### src/rtl/fetch_queue_pkg.sv
// Shared fetch types: ROM address and word, the fetch-queue entry consumed by decode,
// and the saturating-add helper used by the optional performance counters.
package fetch_queue_pkg;

  localparam int ADDR_W = 32;
  localparam int WORD_W = 32;
  localparam int PERF_W = 32;

  typedef logic [ADDR_W-1:0] RomAddress;
  typedef logic [WORD_W-1:0] UWord;
  typedef logic [PERF_W-1:0] perf_cnt_t;

  typedef struct packed {
    UWord      instr;
    RomAddress pc;
  } FetchEntry;

  function automatic perf_cnt_t sat_add(input perf_cnt_t a, input perf_cnt_t b);
    logic [PERF_W:0] sum;
    sum = {1'b0, a} + {1'b0, b};
    return sum[PERF_W] ? '1 : sum[PERF_W-1:0];
  endfunction

endpackage

### src/rtl/fetch_fifo_mem.sv
// DEPTH-entry fetch FIFO storage: one write port, one read port, and a flush that
// discards everything by snapping the read pointer onto the write pointer.
module fetch_fifo_mem
  import fetch_queue_pkg::*;
#(
  parameter  int DEPTH = 4,
  localparam int PTR_W = $clog2(DEPTH)
) (
  input  logic      clk,
  input  logic      reset,
  input  logic      push,
  input  FetchEntry push_data,
  input  logic      pop,
  input  logic      flush,
  output FetchEntry head
);

  FetchEntry        mem [DEPTH];
  logic [PTR_W-1:0] rd_ptr;
  logic [PTR_W-1:0] wr_ptr;

  // NOTE: the array has no reset; occupancy lives in the pointers and count, so stale
  // entries are never observed and the storage stays plain flops with no reset fan-out.
  always_ff @(posedge clk) begin
    if (push && !flush) begin
      mem[wr_ptr] <= push_data;
    end
  end

  always_ff @(posedge clk or negedge reset) begin
    if (!reset) begin
      rd_ptr <= '0;
      wr_ptr <= '0;
    end else if (flush) begin
      rd_ptr <= wr_ptr;
    end else begin
      if (push) wr_ptr <= wr_ptr + 1'b1;
      if (pop)  rd_ptr <= rd_ptr + 1'b1;
    end
  end

  assign head = mem[rd_ptr];

endmodule

### src/rtl/fetch_queue.sv
// Instruction-fetch front end: issues ROM reads from the PC, queues {instr, pc} pairs and
// hands them to decode over valid/ready. Optional counters: define FETCH_QUEUE_PERF_EN.
module fetch_queue
  import fetch_queue_pkg::*;
#(
  parameter  int DEPTH = 4,
  localparam int PTR_W = $clog2(DEPTH)
) (
  input  logic      clk,
  input  logic      reset,
  input  RomAddress pc_in,
  output logic      stall,
  input  logic      flush,
  output logic      rom_en,
  output RomAddress rom_addr,
  input  UWord      rom_data,
  output logic      out_valid,
  input  logic      out_ready,
  output UWord      out_instr,
  output RomAddress out_pc
`ifdef FETCH_QUEUE_PERF_EN
  ,
  output perf_cnt_t perf_fetched,
  output perf_cnt_t perf_flushed,
  output perf_cnt_t perf_stall_cycles
`endif
);

  localparam logic [PTR_W+1:0] FULL_CREDIT = (PTR_W+2)'(DEPTH);

  logic [PTR_W:0]   count;
  logic [PTR_W:0]   count_next;
  logic [PTR_W+1:0] credit_used;
  logic             inflight_v;
  RomAddress        inflight_pc;
  logic             push;
  logic             pop;
  FetchEntry        head;

  // A request in flight already owns a slot, so a pop only frees credit next cycle.
  assign credit_used = (PTR_W+2)'(count) + (PTR_W+2)'(inflight_v);
  assign stall       = credit_used >= FULL_CREDIT;
  assign rom_en      = reset && !flush && !stall;
  assign rom_addr    = pc_in;

  assign out_valid = (count != '0);
  assign push      = inflight_v && !flush;
  assign pop       = out_valid && out_ready && !flush;
  assign out_instr = head.instr;
  assign out_pc    = head.pc;

  always_comb begin
    // NOTE: default first so every path assigns count_next; a missing branch would infer a latch.
    count_next = count;
    if (flush) begin
      count_next = '0;
    end else if (push && !pop) begin
      count_next = count + 1'b1;
    end else if (pop && !push) begin
      count_next = count - 1'b1;
    end
  end

  // NOTE: state uses non-blocking assignments so every register samples pre-edge values.
  always_ff @(posedge clk or negedge reset) begin
    if (!reset) begin
      count       <= '0;
      inflight_v  <= 1'b0;
      inflight_pc <= '0;
    end else begin
      count       <= count_next;
      inflight_v  <= rom_en;
      inflight_pc <= pc_in;
    end
  end

  fetch_fifo_mem #(
    .DEPTH(DEPTH)
  ) u_mem (
    .clk       (clk),
    .reset     (reset),
    .push      (push),
    .push_data ('{instr: rom_data, pc: inflight_pc}),
    .pop       (pop),
    .flush     (flush),
    .head      (head)
  );

`ifdef FETCH_QUEUE_PERF_EN
  // Flushed count covers queued entries plus the response that is about to be dropped.
  always_ff @(posedge clk or negedge reset) begin
    if (!reset) begin
      perf_fetched      <= '0;
      perf_flushed      <= '0;
      perf_stall_cycles <= '0;
    end else begin
      if (push)  perf_fetched      <= sat_add(perf_fetched, perf_cnt_t'(1));
      if (flush) perf_flushed      <= sat_add(perf_flushed, perf_cnt_t'(credit_used));
      if (stall) perf_stall_cycles <= sat_add(perf_stall_cycles, perf_cnt_t'(1));
    end
  end
`endif

endmodule
### config.mk
export PLATFORM = asap7
export DESIGN_NAME = fetch_queue
export DESIGN_NICKNAME = d
export VERILOG_FILES = /design/src/rtl/fetch_queue_pkg.sv /design/src/rtl/fetch_fifo_mem.sv /design/src/rtl/fetch_queue.sv
export SDC_FILE = /design/constraint.sdc
export NUM_CORES = 1
export LEC_CHECK = 0
export BUFFER_PORTS_ARGS = -buffer_cell BUFx4_ASAP7_75t_R
export CORE_MARGIN = 2.5
export CORE_UTILIZATION = 55
export CORNER = BC
export CTS_BUF_LIST = BUFx4_ASAP7_75t_R
export CTS_CLUSTER_DIAMETER = 10
export CTS_CLUSTER_SIZE = 10
export DETAILED_ROUTE_END_ITERATION = 10
export PLACE_DENSITY_LB_ADDON = 0.25
export SYNTH_ARGS = -nofsm -noshare
export SYNTH_HDL_FRONTEND = slang
export SYNTH_SLANG_ARGS = --single-unit
export TNS_END_PERCENT = 50
### constraint.sdc
# times in ps, capacitances in fF
create_clock -name clk -period 230 [get_ports clk]
set_input_delay 11.5 -clock clk [delete_from_list [all_inputs] [get_ports clk]]
set_output_delay 11.5 -clock clk [all_outputs]
set_load 2 [all_outputs]
# Word-level counts from Yosys, hierarchy flattened
# Memories as Yosys holds them, arrays and structs flattened.
# Index checks and enable logic that the tools add are counted.
# classes
n_addsub	5
magnitude_cmp	1
muxes	7
n_bitwise	1
reduce_logical	16
# ops
op	n
$mux W3	3
$logic_and A1 B1 Y1	8
$reduce_bool A3 Y1	2
$add A2 B1 Y2 const B	2
$add A3 B1 Y4	1
$ge A4 B3 Y1 const B	1
$logic_not A1 Y1	4
$mux W2	2
$add A3 B1 Y3 const B	1
$sub A3 B1 Y3 const B	1
$mux W1	2
$reduce_and A2 Y1	1
$reduce_bool A2 Y1	1
$not A1 Y1	1
# word_totals
ff_bits	40
mem_bits_rw	256
output_inout_bits	99
word_cells	36
n_memories	1
# memory_table
name	depth	word_bits	read_ports	rd_clocked_by_memory_dff	write_ports	line	source
u_mem.mem	4	64	1	0	1	fetch_fifo_mem.sv:18	FetchEntry mem [DEPTH];

# Longest topological paths before layout
# Gate-level depths: netlist (run 1).
# logic_depth
ltp_word	7
mapped_depth	8
depth_no_buf	7

# Hierarchy
# A second synthesis (run 1) with hierarchy kept.
# unflattened
hier_cells	1681
hier_area_um2	212.314
# modules_own_cells
module	n_inst	cells_per_inst	area_per_inst_um2	seq_area_each_um2
fetch_fifo_mem	1	1552	192.281	76.166
fetch_queue	1	129	20.033	13.647

# Worst setup path after synthesis (run 1)
# Ideal clock, no wire load.
# synth_timing
path_type	register to register
startpoint	register count[2]
endpoint	register count[2]
setup_ps	15.0
arrival_ps	185.8
required_time_ps	215.0
path_slack_ps	29.2
path_stages_with_launch	8
path_buffers	0
cell_sequence	DFFASRHQNx1 > AND3x1 > OAI21x1 > FAx1 > INVx1 > OA211x2 > OR3x1 > AOI21x1
# synth_between
elab_chain_len	7
elab_cells_between_ends	12
classes_between	2 x add/sub; 3 x mux; 7 x reduce/logical
# synth_rtl
item	line	source
start: declaration	fetch_queue.sv:31	logic [PTR_W:0] count;
start signal: assignment	fetch_queue.sv:71	count <= count_next;
parallel branches: the longest is 7 deep, another holds $sub A3 B1 Y3	n/a	
# Parallel ways; which one is timed is not known. The select of a mux whose other input is x is not followed.
# A chain may end at the register's enable or synchronous reset.

# Worst setup path in the final report (run 1)
# layout_timing
startpoint	register u_mem.rd_ptr[0]
endpoint	output port out_instr[18]
# layout_between
elab_chain_len	1
# layout_rtl
item	line	source
start: declaration	fetch_fifo_mem.sv:19	logic [PTR_W-1:0] rd_ptr;
start signal: assignment	fetch_fifo_mem.sv:35	rd_ptr <= wr_ptr;
start signal: assignment	fetch_fifo_mem.sv:38	if (pop) rd_ptr <= rd_ptr + 1'b1;
$mem_v2 Z4 W64	n/a	
end: declaration	fetch_queue.sv:19	output UWord out_instr,
# Every way passes these cells.

==> out/results.ini, run 1 <==
[setup_path]
critPathCaptureType=output pin
worst_ep_required_time_ps=219
max_stage_delay_ps=49
critPathBufInv=3
crit_fanout=22
crit_top_cell=BUFx6f
slowest_stage=DFFASRHQNx1
arrival_ps=241
path_class=reg2out
start_kind=flip-flop
crit_chain=BUFx6f, BUFx6f, NAND2x1, OA211x2, AO21x1, BUFx4
ff2ff_setup_slack_ps=-5
crit_family=buffers and inverters

[grt]
grt.total_usage_pct=9.12
grt_max_degree=65
grt-ovfl-total=0
grt_pass1_vias=13300
grt_pass1_wl_microns=6700

[pwr]
p_leak_uw=0.142
p_per_area_nw_per_um2=42900
power.total_uw=10200
irDropWorstVdd_mv=12.5

[cts]
h-tree-depth=2
cts.sink_count=296
clock_latency_ps=68
cts.path.max_buffers=3
cts_tree=built
path_clk_slew_ps=17
cts-root-buf=BUFx4
cts_buffers=35

[route]
drt_iter0_drc=168
vias_per_cell=6.70
firstDrtPassIters=4
num_vias=13900
wl_per_cell_microns=2.08
ant_nets=0
drc=0
drt-total-wl_microns=4310

[die]
core_area_sq_um=333
start_util_pct=56.5
die_h_microns=23.5
die_w_microns=23.5
io_pins=167
dieArea_sq_um=552
rows=67

[logic_synthesis]
async_reset_ff_share_pct=13.5
syn_avg_cell_area_sq_um=0.131
yosys_register_bits=296
ys_warn_count=1
syn_area_sq_um=188
synthFlopType=DFFHQNx1
ys_types=27
seq_area_frac_synth_pct=47.7
yosysTopAreaCellShare_pct=39.7
synth_area_leaders=DFFHQNx1 (40%), AO21x1 (12%), DFFASRHQNx1 (8.1%)
synth_top_area_cell=DFFHQNx1
synth_cells=1440

[status]
status=finished with violations
violations=negative setup slack

[place]
numPortBuffers=166
dp_hpwl_microns=2510
post-place-ws_ps=24.7
gp_congestion=0.528

[timing]
hold_viol=0
setup_viol=70
max_slew_margin_pct=51.0
setup_slack_ps=-22.5
worst_pin_slew_ps=157
rsz0062_at_grt=true
whs_ps=5.42
fmax_mhz=3960
period_share_pct=110
fin_crit_ps=253
fin_worst_skew_ps=3.95
drv_slew=0

[cells_and_area]
drive_above_1_share_pct=44.8
final_cell_mix=BUFx2 (332), AO21x1 (258), DFFHQNx1 (256)
fin_nets=1993
insertedDiodeCount=0
post-route-util_pct=71.3
synthToLayoutAreaGrowth_pct=26.1
final_common_cell=BUFx2

[job]
maxCapViolCount=0

[hold_path]
hold_class=in2reg

==> synthesized netlist by cell type, types with 2 or more instances <==
| library cell | count |
|---|---|
| AO21x1 | 258 |
| DFFHQNx1 | 256 |
| INVx1 | 137 |
| NAND2x1 | 129 |
| NOR2x1 | 128 |
| AND2x2 | 126 |
| BUFx2 | 104 |
| OA21x2 | 68 |
| AOI21x1 | 66 |
| OA211x2 | 65 |
| DFFASRHQNx1 | 40 |
| BUFx3 | 21 |
| AND3x1 | 6 |
| OR3x1 | 6 |
| OR2x2 | 5 |
| BUFx4f | 4 |
| BUFx6f | 3 |
| NOR2x2 | 3 |
| OAI21x1 | 3 |
| XNOR2x2 | 3 |
| AND4x1 | 2 |
| OR4x1 | 2 |
==> registers in the layout (all words and copies together), names as in the netlist <==
register and cells:
inflight_pc 32, inflight_v 1, u_mem.rd_ptr 2, u_mem.wr_ptr 2, u_mem.mem 256, count 3
==> repair_timing <==
item / 4_1_cts / 5_1_grt
hold buffers: 330 / 2
setup buffers: 1 / 1
gates cloned: 5 / 3
setup endpoints to repair: 64 / 65
resized for setup: 32 / 25
endpoints found under the hold margin: 208 / 2
==> metal layers <==
| layer | up-vias | global-route usage, % | part of all wire, % | wire, microns |
|---|---|---|---|---|
| M1 | 5532 | - | - | - |
| M2 | 7477 | 19.9 | 37 | 1590 |
| M3 | 717 | 19.2 | 49 | 2120 |
| M4 | 154 | 2.80 | 10 | 443 |
| M5 | 0 | 2.22 | 3.7 | 158 |
| M6 | 0 | 0 | 0 | 0 |
| M7 | - | 0 | 0 | 0 |
==> per-stage QoR <==
step | TNS (ps) | instances | cell area [sq um]
2_1_floorplan | 0 | 1479 | 190
3_3_place_gp | 0 | 1679 | 204
3_5_place_dp | 0 | 1679 | 204
4_1_cts | -1188 | 2066 | 236
5_1_grt | -1705 | 2072 | 237
6_report | -1075 | 2072 | 237
==> layout make-up <==
cell class / instances / area (sq um)
clock inverters: 1 / 0.0729
repair buffers: 541 / 48.8
fillers: 1675 / 95.6
inverters: 138 / 6.05
clock buffers: 50 / 5.10
tie cells: 40 / 1.75
multi-input cells: 872 / 82.0
well taps: 134 / 3.91
flip-flops and latches: 296 / 89.8
==> worst register-to-register path, stage by stage (launching register included) <==
cell and delay, ps:
DFFASRHQNx1 58, OR3x2 41, NOR2x2 14, BUFx6f 20
NOR2x1 65, AO21x1 20, BUFx2 15
==> path summary, 6_finish.rpt <==
kind | depth (start not counted) | to | start
max | 6 | out_instr[18] | u_mem.rd_ptr[0]
min | 6 | inflight_pc[2] | pc_in[2]
max reg2reg | 6 | u_mem.mem[1][54] | inflight_v
min reg2reg | 1 | u_mem.mem[1][2] | u_mem.mem[1][2]
max in group asynchronous | 7 | inflight_pc[30] | reset
min in group asynchronous | 6 | inflight_pc[8] | reset
==> logic make-up after synthesis <==
group                    synth area share, %
other                                 0.0232
AND/OR/NAND/NOR                         19.1
adder cells (fa/ha/maj)                0.108
buffers and inverters                   8.84
XOR/XNOR                               0.256
flip-flops                              47.7
AO/OA/AOI/OAI                           24.0
==> power by group <==
group	switching [uW]	internal (uW)	leakage, uW
Sequential	545	3510	0.0430
Combinational	2160	2820	0.0954
Clock	630	518	0.00385
Total	3340	6850	0.142
Note: power is estimated with default switching activity, not from simulation.
==> run 2: changes to the inputs <==
--- a/config.mk
+++ b/config.mk
@@ -5,7 +5,6 @@
 export SDC_FILE = /design/constraint.sdc
 export NUM_CORES = 1
 export LEC_CHECK = 0
-export BUFFER_PORTS_ARGS = -buffer_cell BUFx4_ASAP7_75t_R
 export CORE_MARGIN = 2.5
 export CORE_UTILIZATION = 55
 export CORNER = BC
@@ -13,8 +12,10 @@
 export CTS_CLUSTER_DIAMETER = 10
 export CTS_CLUSTER_SIZE = 10
 export DETAILED_ROUTE_END_ITERATION = 10
+export DONT_BUFFER_PORTS = 1
+export MAX_ROUTING_LAYER = M5
 export PLACE_DENSITY_LB_ADDON = 0.25
 export SYNTH_ARGS = -nofsm -noshare
 export SYNTH_HDL_FRONTEND = slang
 export SYNTH_SLANG_ARGS = --single-unit
-export TNS_END_PERCENT = 50
+export TNS_END_PERCENT = 10
==> run 2 against run 1 <==
  * The flow still finishes with violations (negative setup slack)
  * Via count is 0.89% lower
  * Clock power is essentially flat
  * Non-clock buffer count shrank 62
  * Routed wire length increased by 0.49%
  * Critical path type unchanged
==> out/results.ini, run 2 (same netlist as run 1, synthesis figures left out) <==
[route]
drt_iter0_drc=295  ; was 168
firstDrtPassIters=4  ; unchanged
route.top_layer_used=M5  ; unchanged
num_vias=13800  ; was 13900
dr_wl_m3_microns=2160  ; was 2120 microns
vias_per_cell=6.84  ; was 6.70
drt-total-wl_microns=4330  ; was 4310 microns
drc=0  ; unchanged
wl_m4_microns=432  ; was 443 microns
ant_nets=0  ; unchanged
wl_per_cell_microns=2.15  ; was 2.08 microns
drt-m2-wl_microns=1590  ; about the same

[timing]
drv_slew=0  ; unchanged
fin_worst_skew_ps=6.12  ; was 3.95 ps
fmax_mhz=4140  ; was 3960 MHz
setup_slack_ps=-11.7  ; was -22.5 ps
rsz0062_at_grt=true  ; unchanged
worst_pin_slew_ps=154  ; was 157 ps
max_slew_margin_pct=51.9  ; was 51.0%
period_share_pct=105  ; was 110%
hold_viol=0  ; unchanged
fin_crit_ps=242  ; was 253 ps
setup_viol=73  ; was 70
finalSetupTns_ps=-544  ; was -1075 ps

[cts]
cts.path.max_buffers=3  ; unchanged
cts_buffers=35  ; unchanged
clock_latency_ps=72  ; was 68 ps
cts.sink_count=296  ; unchanged
path_clk_slew_ps=18  ; was 17 ps
cts_tree=built  ; unchanged
cts-root-buf=BUFx4  ; unchanged
h-tree-depth=2  ; unchanged

[setup_path]
start_kind=flip-flop  ; unchanged
worst_ep_required_time_ps=219  ; about the same
path_class=reg2out  ; unchanged
arrival_ps=230  ; was 241 ps
critPathCaptureType=output pin  ; unchanged
crit_fanout=20  ; was 22

[die]
io_pins=167  ; unchanged
die_w_microns=23.5  ; unchanged
core_area_sq_um=333  ; unchanged
die_h_microns=23.5  ; unchanged
start_util_pct=56.5  ; unchanged
rows=67  ; unchanged
dieArea_sq_um=552  ; unchanged

[cells_and_area]
drive_above_1_share_pct=46.2  ; was 44.8%
fin_cells=2012  ; was 2072
final_common_cell=BUFx2  ; unchanged
top_regs=u_mem.mem: 256 flops, inflight_pc: 32 flops, count: 3 flops  ; unchanged
num-fill-cells=1573  ; was 1675
largest_register_ff_count=256  ; unchanged
top_register=u_mem.mem  ; unchanged
insertedDiodeCount=0  ; unchanged
fin_nets=1931  ; was 1993
final_cell_mix=BUFx2 (435), DFFHQNx1 (256), AO21x1 (199)  ; was BUFx2 (332), AO21x1 (258), DFFHQNx1 (256)
post-route-util_pct=68.7  ; was 71.3%
synthToLayoutAreaGrowth_pct=21.6  ; was 26.1%

[pwr]
p_per_area_nw_per_um2=41900  ; was 42900 nW/um^2
irDropWorstVdd_mv=10.0  ; was 12.5 mV
p_leak_uw=0.135  ; was 0.142 uW

[place]
gp_congestion=0.586  ; was 0.528
numPortBuffers=0  ; was 166
post-place-ws_ps=20.6  ; was 24.7 ps
dp.cells=1512  ; was 1679
dp_hpwl_microns=2320  ; was 2510 microns

[grt]
grt-ovfl-total=0  ; unchanged
grt_pass1_wl_microns=6460  ; was 6700 microns
grt_max_degree=65  ; unchanged
grt_pass1_vias=12400  ; was 13300
grt.total_usage_pct=11.5  ; was 9.12%

[hold_path]
hold_class=in2reg  ; unchanged

[status]
violations=negative setup slack  ; unchanged
status=finished with violations  ; unchanged

[job]
maxCapViolCount=0  ; unchanged

-- run 2: changes by cell type in the layout (fill, tap and decap cells not counted), sizes merged --
cell	delta
BUF	-60
-- run 2: metal layers --
| layer | vias up | GRT usage [%] |
|---|---|---|
| M1 | 5410 | - |
| M5 | 0 | 2.05 |
| M6 | 0 | - |
| M7 | - | - |
| M3 | 777 | 18.3 |
| M4 | 179 | 2.72 |
| M2 | 7391 | 19.8 |
-- run 2: repair_timing --
action                                  CTS  global route
resized for setup                        67            13
cloned                                    8             0
pin swaps                                26             0
endpoints found under the hold margin   264            29
hold buffers                            319           116
setup buffers                             3             1
endpoints found under the setup margin   64            66
-- run 2: cell type report --
| type | instances | area [sq um] | area share (%) |
|---|---|---|---|
| Clock inverter | 1 | 0.0729 | 0.0318 |
| Clock buffer | 52 | 5.31 | 2.32 |
| Tap cell | 134 | 3.91 | 1.71 |
| Multi-Input combinational cell | 872 | 82.9 | 36.2 |
| Tie cell | 40 | 1.75 | 0.764 |
| Sequential cell | 296 | 89.8 | 39.2 |
| Inverter | 138 | 6.05 | 2.64 |
| Timing Repair Buffer | 479 | 39.1 | 17.1 |
-- run 2: report_power, final --
| part | internal (uW) | switching (uW) | leakage, uW | total (uW) |
|---|---|---|---|---|
| Combinational | 2330 | 2050 | 0.0883 | 4380 |
| Sequential | 3510 | 541 | 0.0430 | 4050 |
| Clock | 538 | 636 | 0.00401 | 1170 |
-- run 2: path summary, 6_finish.rpt --
kind                                  start          endpoint  slack [ps]  depth (start not counted)
setup / recovery            u_mem.rd_ptr[0]     out_instr[23]         -12                          5
hold / removal                 rom_data[24]  u_mem.mem[2][56]           5                          6
setup reg to reg                 inflight_v  u_mem.mem[3][54]          -9                          5
hold reg to reg            u_mem.mem[1][14]  u_mem.mem[1][14]          37                          1
max in group asynchronous             reset   inflight_pc[29]         177                          5
min in group asynchronous             reset   inflight_pc[10]          13                          5
-- run 2: critical path, cell delays in order (launching register included) --
cell and delay, ps:
DFFASRHQNx1 50, BUFx6f 23, BUFx12f 19, NAND2x1 8
OA211x2 26, AO21x2 21
-- run 2: per-stage QoR --
stage | hold WS (ps) | power [uW] | instance area, sq um
floorplan | -5.40 | 7460 | 190
global placement | -3.56 | 7800 | 188
detailed placement | -3.63 | 7840 | 188
CTS | -42.1 | 9540 | 220
global route | 1.46 | 9920 | 229
finish | 4.64 | 9600 | 229
==> run 3: changes to the inputs <==
==> constraint.sdc (replaced) <==
# times in ps, capacitances in fF
create_clock -name clk -period 310 [get_ports clk]
set_input_delay 15.5 -clock clk [delete_from_list [all_inputs] [get_ports clk]]
set_output_delay 15.5 -clock clk [all_outputs]
set_load 2 [all_outputs]
==> run 3 against run 2 <==
  * The flow now finishes without violations
  * Setup slack improved by 35 ps
  * Global-route usage decreased by 0.92 points
  * Design area decreased by 2.6%
  * Clock skew decreased by 1.3 ps
  * Register-to-register slack improved by 80 ps
  * Combinational power decreased by 31%
  * Routed wire length decreased by 8.3%
  * Die area unchanged
  * Core utilization decreased by 1.8 points
  * Clock power decreased by 28%
  * Critical path depth decreased by 1
  * Count of clock-buffer cells in the layout decreased by 2
  * Critical endpoint is now out_instr[5]
  * Largest cell class unchanged
  * Largest power group unchanged
==> out/results.ini, run 3 (same netlist as run 1, synthesis figures left out) <==
[setup_path]
max_stage_delay_ps=65  ; was 50 ps
critPathCaptureType=output pin  ; unchanged
crit_fanout=39  ; was 20
path_class=reg2out  ; unchanged
slowest_stage=DFFASRHQNx1  ; unchanged
crit_chain=BUFx6f, BUFx6f, OA211x2, AO21x1  ; was BUFx6f, BUFx12f, NAND2x1, OA211x2, AO21x2
crit_top_cell=BUFx6f
arrival_ps=271  ; was 230 ps
start_kind=flip-flop  ; unchanged
worst-r2r-cell-count=6  ; was 5
worst_ep_required_time_ps=295  ; was 219 ps

[route]
vias_per_cell=6.72  ; was 6.84
drc=0  ; unchanged
wl_per_cell_microns=1.99  ; was 2.15 microns
drt-total-wl_microns=3970  ; was 4330 microns
ant_nets=0  ; unchanged
num_vias=13400  ; was 13800
drt_iter0_drc=285  ; was 295
wl_m4_microns=374  ; was 432 microns
drt-m2-wl_microns=1520  ; was 1590 microns
dr_wl_m3_microns=1940  ; was 2160 microns
firstDrtPassIters=4  ; unchanged

[cts]
cts_buffers=35  ; unchanged
cts.path.max_buffers=3  ; unchanged
h-tree-depth=2  ; unchanged
path_clk_slew_ps=17  ; was 18 ps
cts.sink_count=296  ; unchanged
cts_tree=built  ; unchanged
clock_latency_ps=69  ; was 72 ps
cts_setup_buffers=0  ; was 3
cts-root-buf=BUFx4  ; unchanged

[place]
gp_congestion=0.562  ; was 0.586
dp_hpwl_microns=2310  ; was 2320 microns
numPortBuffers=0  ; unchanged

[timing]
hold_viol=0  ; unchanged
whs_ps=4.27  ; was 4.64 ps
fin_worst_skew_ps=4.82  ; was 6.12 ps
setup_viol=0  ; was 73
worst_pin_slew_ps=153  ; was 154 ps
period_share_pct=92.5
max_slew_margin_pct=52.2  ; was 51.9%
finalSetupTns_ps=0  ; was -544 ps
fmax_mhz=3490
drv_slew=0  ; unchanged
rsz0062_at_grt=false  ; was true
fin_crit_ps=287

[cells_and_area]
drive_above_1_share_pct=42.2  ; was 46.2%
post-route-util_pct=67.0  ; was 68.7%
fin_nets=1911  ; was 1931
num-fill-cells=1655  ; was 1573
insertedDiodeCount=0  ; unchanged
top_regs=u_mem.mem: 256 flops, inflight_pc: 32 flops, count: 3 flops  ; unchanged
top_register=u_mem.mem  ; unchanged
largest_register_ff_count=256  ; unchanged
final_common_cell=BUFx2  ; unchanged
final_cell_mix=BUFx2 (429), AO21x1 (258), DFFHQNx1 (256)  ; was BUFx2 (435), DFFHQNx1 (256), AO21x1 (199)
synthToLayoutAreaGrowth_pct=18.5  ; was 21.6%

[die]
dieArea_sq_um=552  ; unchanged
core_area_sq_um=333  ; unchanged
io_pins=167  ; unchanged
start_util_pct=56.5  ; unchanged
rows=67  ; unchanged
die_w_microns=23.5  ; unchanged
die_h_microns=23.5  ; unchanged

[pwr]
internal_power_uw=4560  ; was 6370 uW
p_leak_uw=0.129  ; was 0.135 uW
irDropWorstVdd_mv=9.19  ; was 10.0 mV
p_sw_share_pct=33.8  ; was 33.6%
power.switching_uw=2330  ; was 3230 uW
p_clk_share_pct=12.3  ; was 12.2%
combPwrFrac_pct=44.0  ; was 45.6%
p_seq_share_pct=43.7  ; was 42.2%
p_per_area_nw_per_um2=30900  ; was 41900 nW/um^2

[hold_path]
holdPathStages=6  ; unchanged
hold_class=in2reg  ; unchanged

[grt]
grt_pass1_wl_microns=6010  ; was 6460 microns
grt-ovfl-total=0  ; unchanged
grt_pass1_vias=12000  ; was 12400
grt.total_usage_pct=10.6  ; was 11.5%
grt_max_degree=65  ; unchanged

[job]
maxCapViolCount=0  ; unchanged

[status]
status=completed  ; was finished with violations

## run 3: worst max-delay path, delay by kind of cell, from the launching register on
kind	cells	cell delay, ps
AOI/OAI and AO/OA	2	59
buffers and inverters	2	54
DFF	1	65
## run 3: final timing paths
kind,from,to,slack (ps)
setup reg to reg,inflight_v,u_mem.mem[1][39],72
min in group asynchronous,reset,inflight_pc[8],17
hold / removal,pc_in[24],inflight_pc[24],4
max in group asynchronous,reset,inflight_pc[27],254
hold reg to reg,u_mem.mem[2][8],u_mem.mem[2][8],37
setup / recovery,u_mem.rd_ptr[0],out_instr[5],23
## run 3: power groups by stage
stage / clock (uW) / sequential [uW] / combinational, uW
2_1_floorplan: 0 / 3020 / 2520
3_3_place_gp: 0 / 3060 / 2700
3_5_place_dp: 0 / 3060 / 2730
4_1_cts: 854 / 3010 / 3010
5_1_grt: 898 / 3040 / 3190
6_report: 845 / 3010 / 3030
## run 3: final cells by class
class	count	area, sq um	area share [%]
clock buffers	50	5.10	2.29
clock inverters	1	0.0729	0.0327
inverters	138	6.05	2.71
multi-input cells	872	81.8	36.7
flip-flops and latches	296	89.8	40.3
well taps	134	3.91	1.75
tie cells	40	1.75	0.784
repair buffers	459	34.5	15.5
## run 3: routing by layer
metal | up-vias | share of wire [%] | global-route usage [%]
M1 | 5368 | - | -
M2 | 7190 | 38 | 18.0
M3 | 660 | 49 | 16.9
M4 | 158 | 9.4 | 2.83
M5 | 0 | 3.3 | 1.70
M6 | 0 | 0 | -
M7 | - | 0 | -
## run 3: metrics by stage
stage	total power [uW]	instances	setup slack [ps]	cell area, sq um
floorplan	5540	1479	109	190
CTS	6870	1875	27.1	215
finish	6890	1990	23.2	223
global route	7140	1990	15.0	223
detailed placement	5790	1510	82.4	187
global placement	5760	1510	84.0	187
## run 3: timing repair
item | CTS | global route
endpoints found under the hold margin | 211 | 34
endpoints found under the setup margin | 0 | 0
gates resized for setup | 0 | 0
hold buffers | 314 | 115
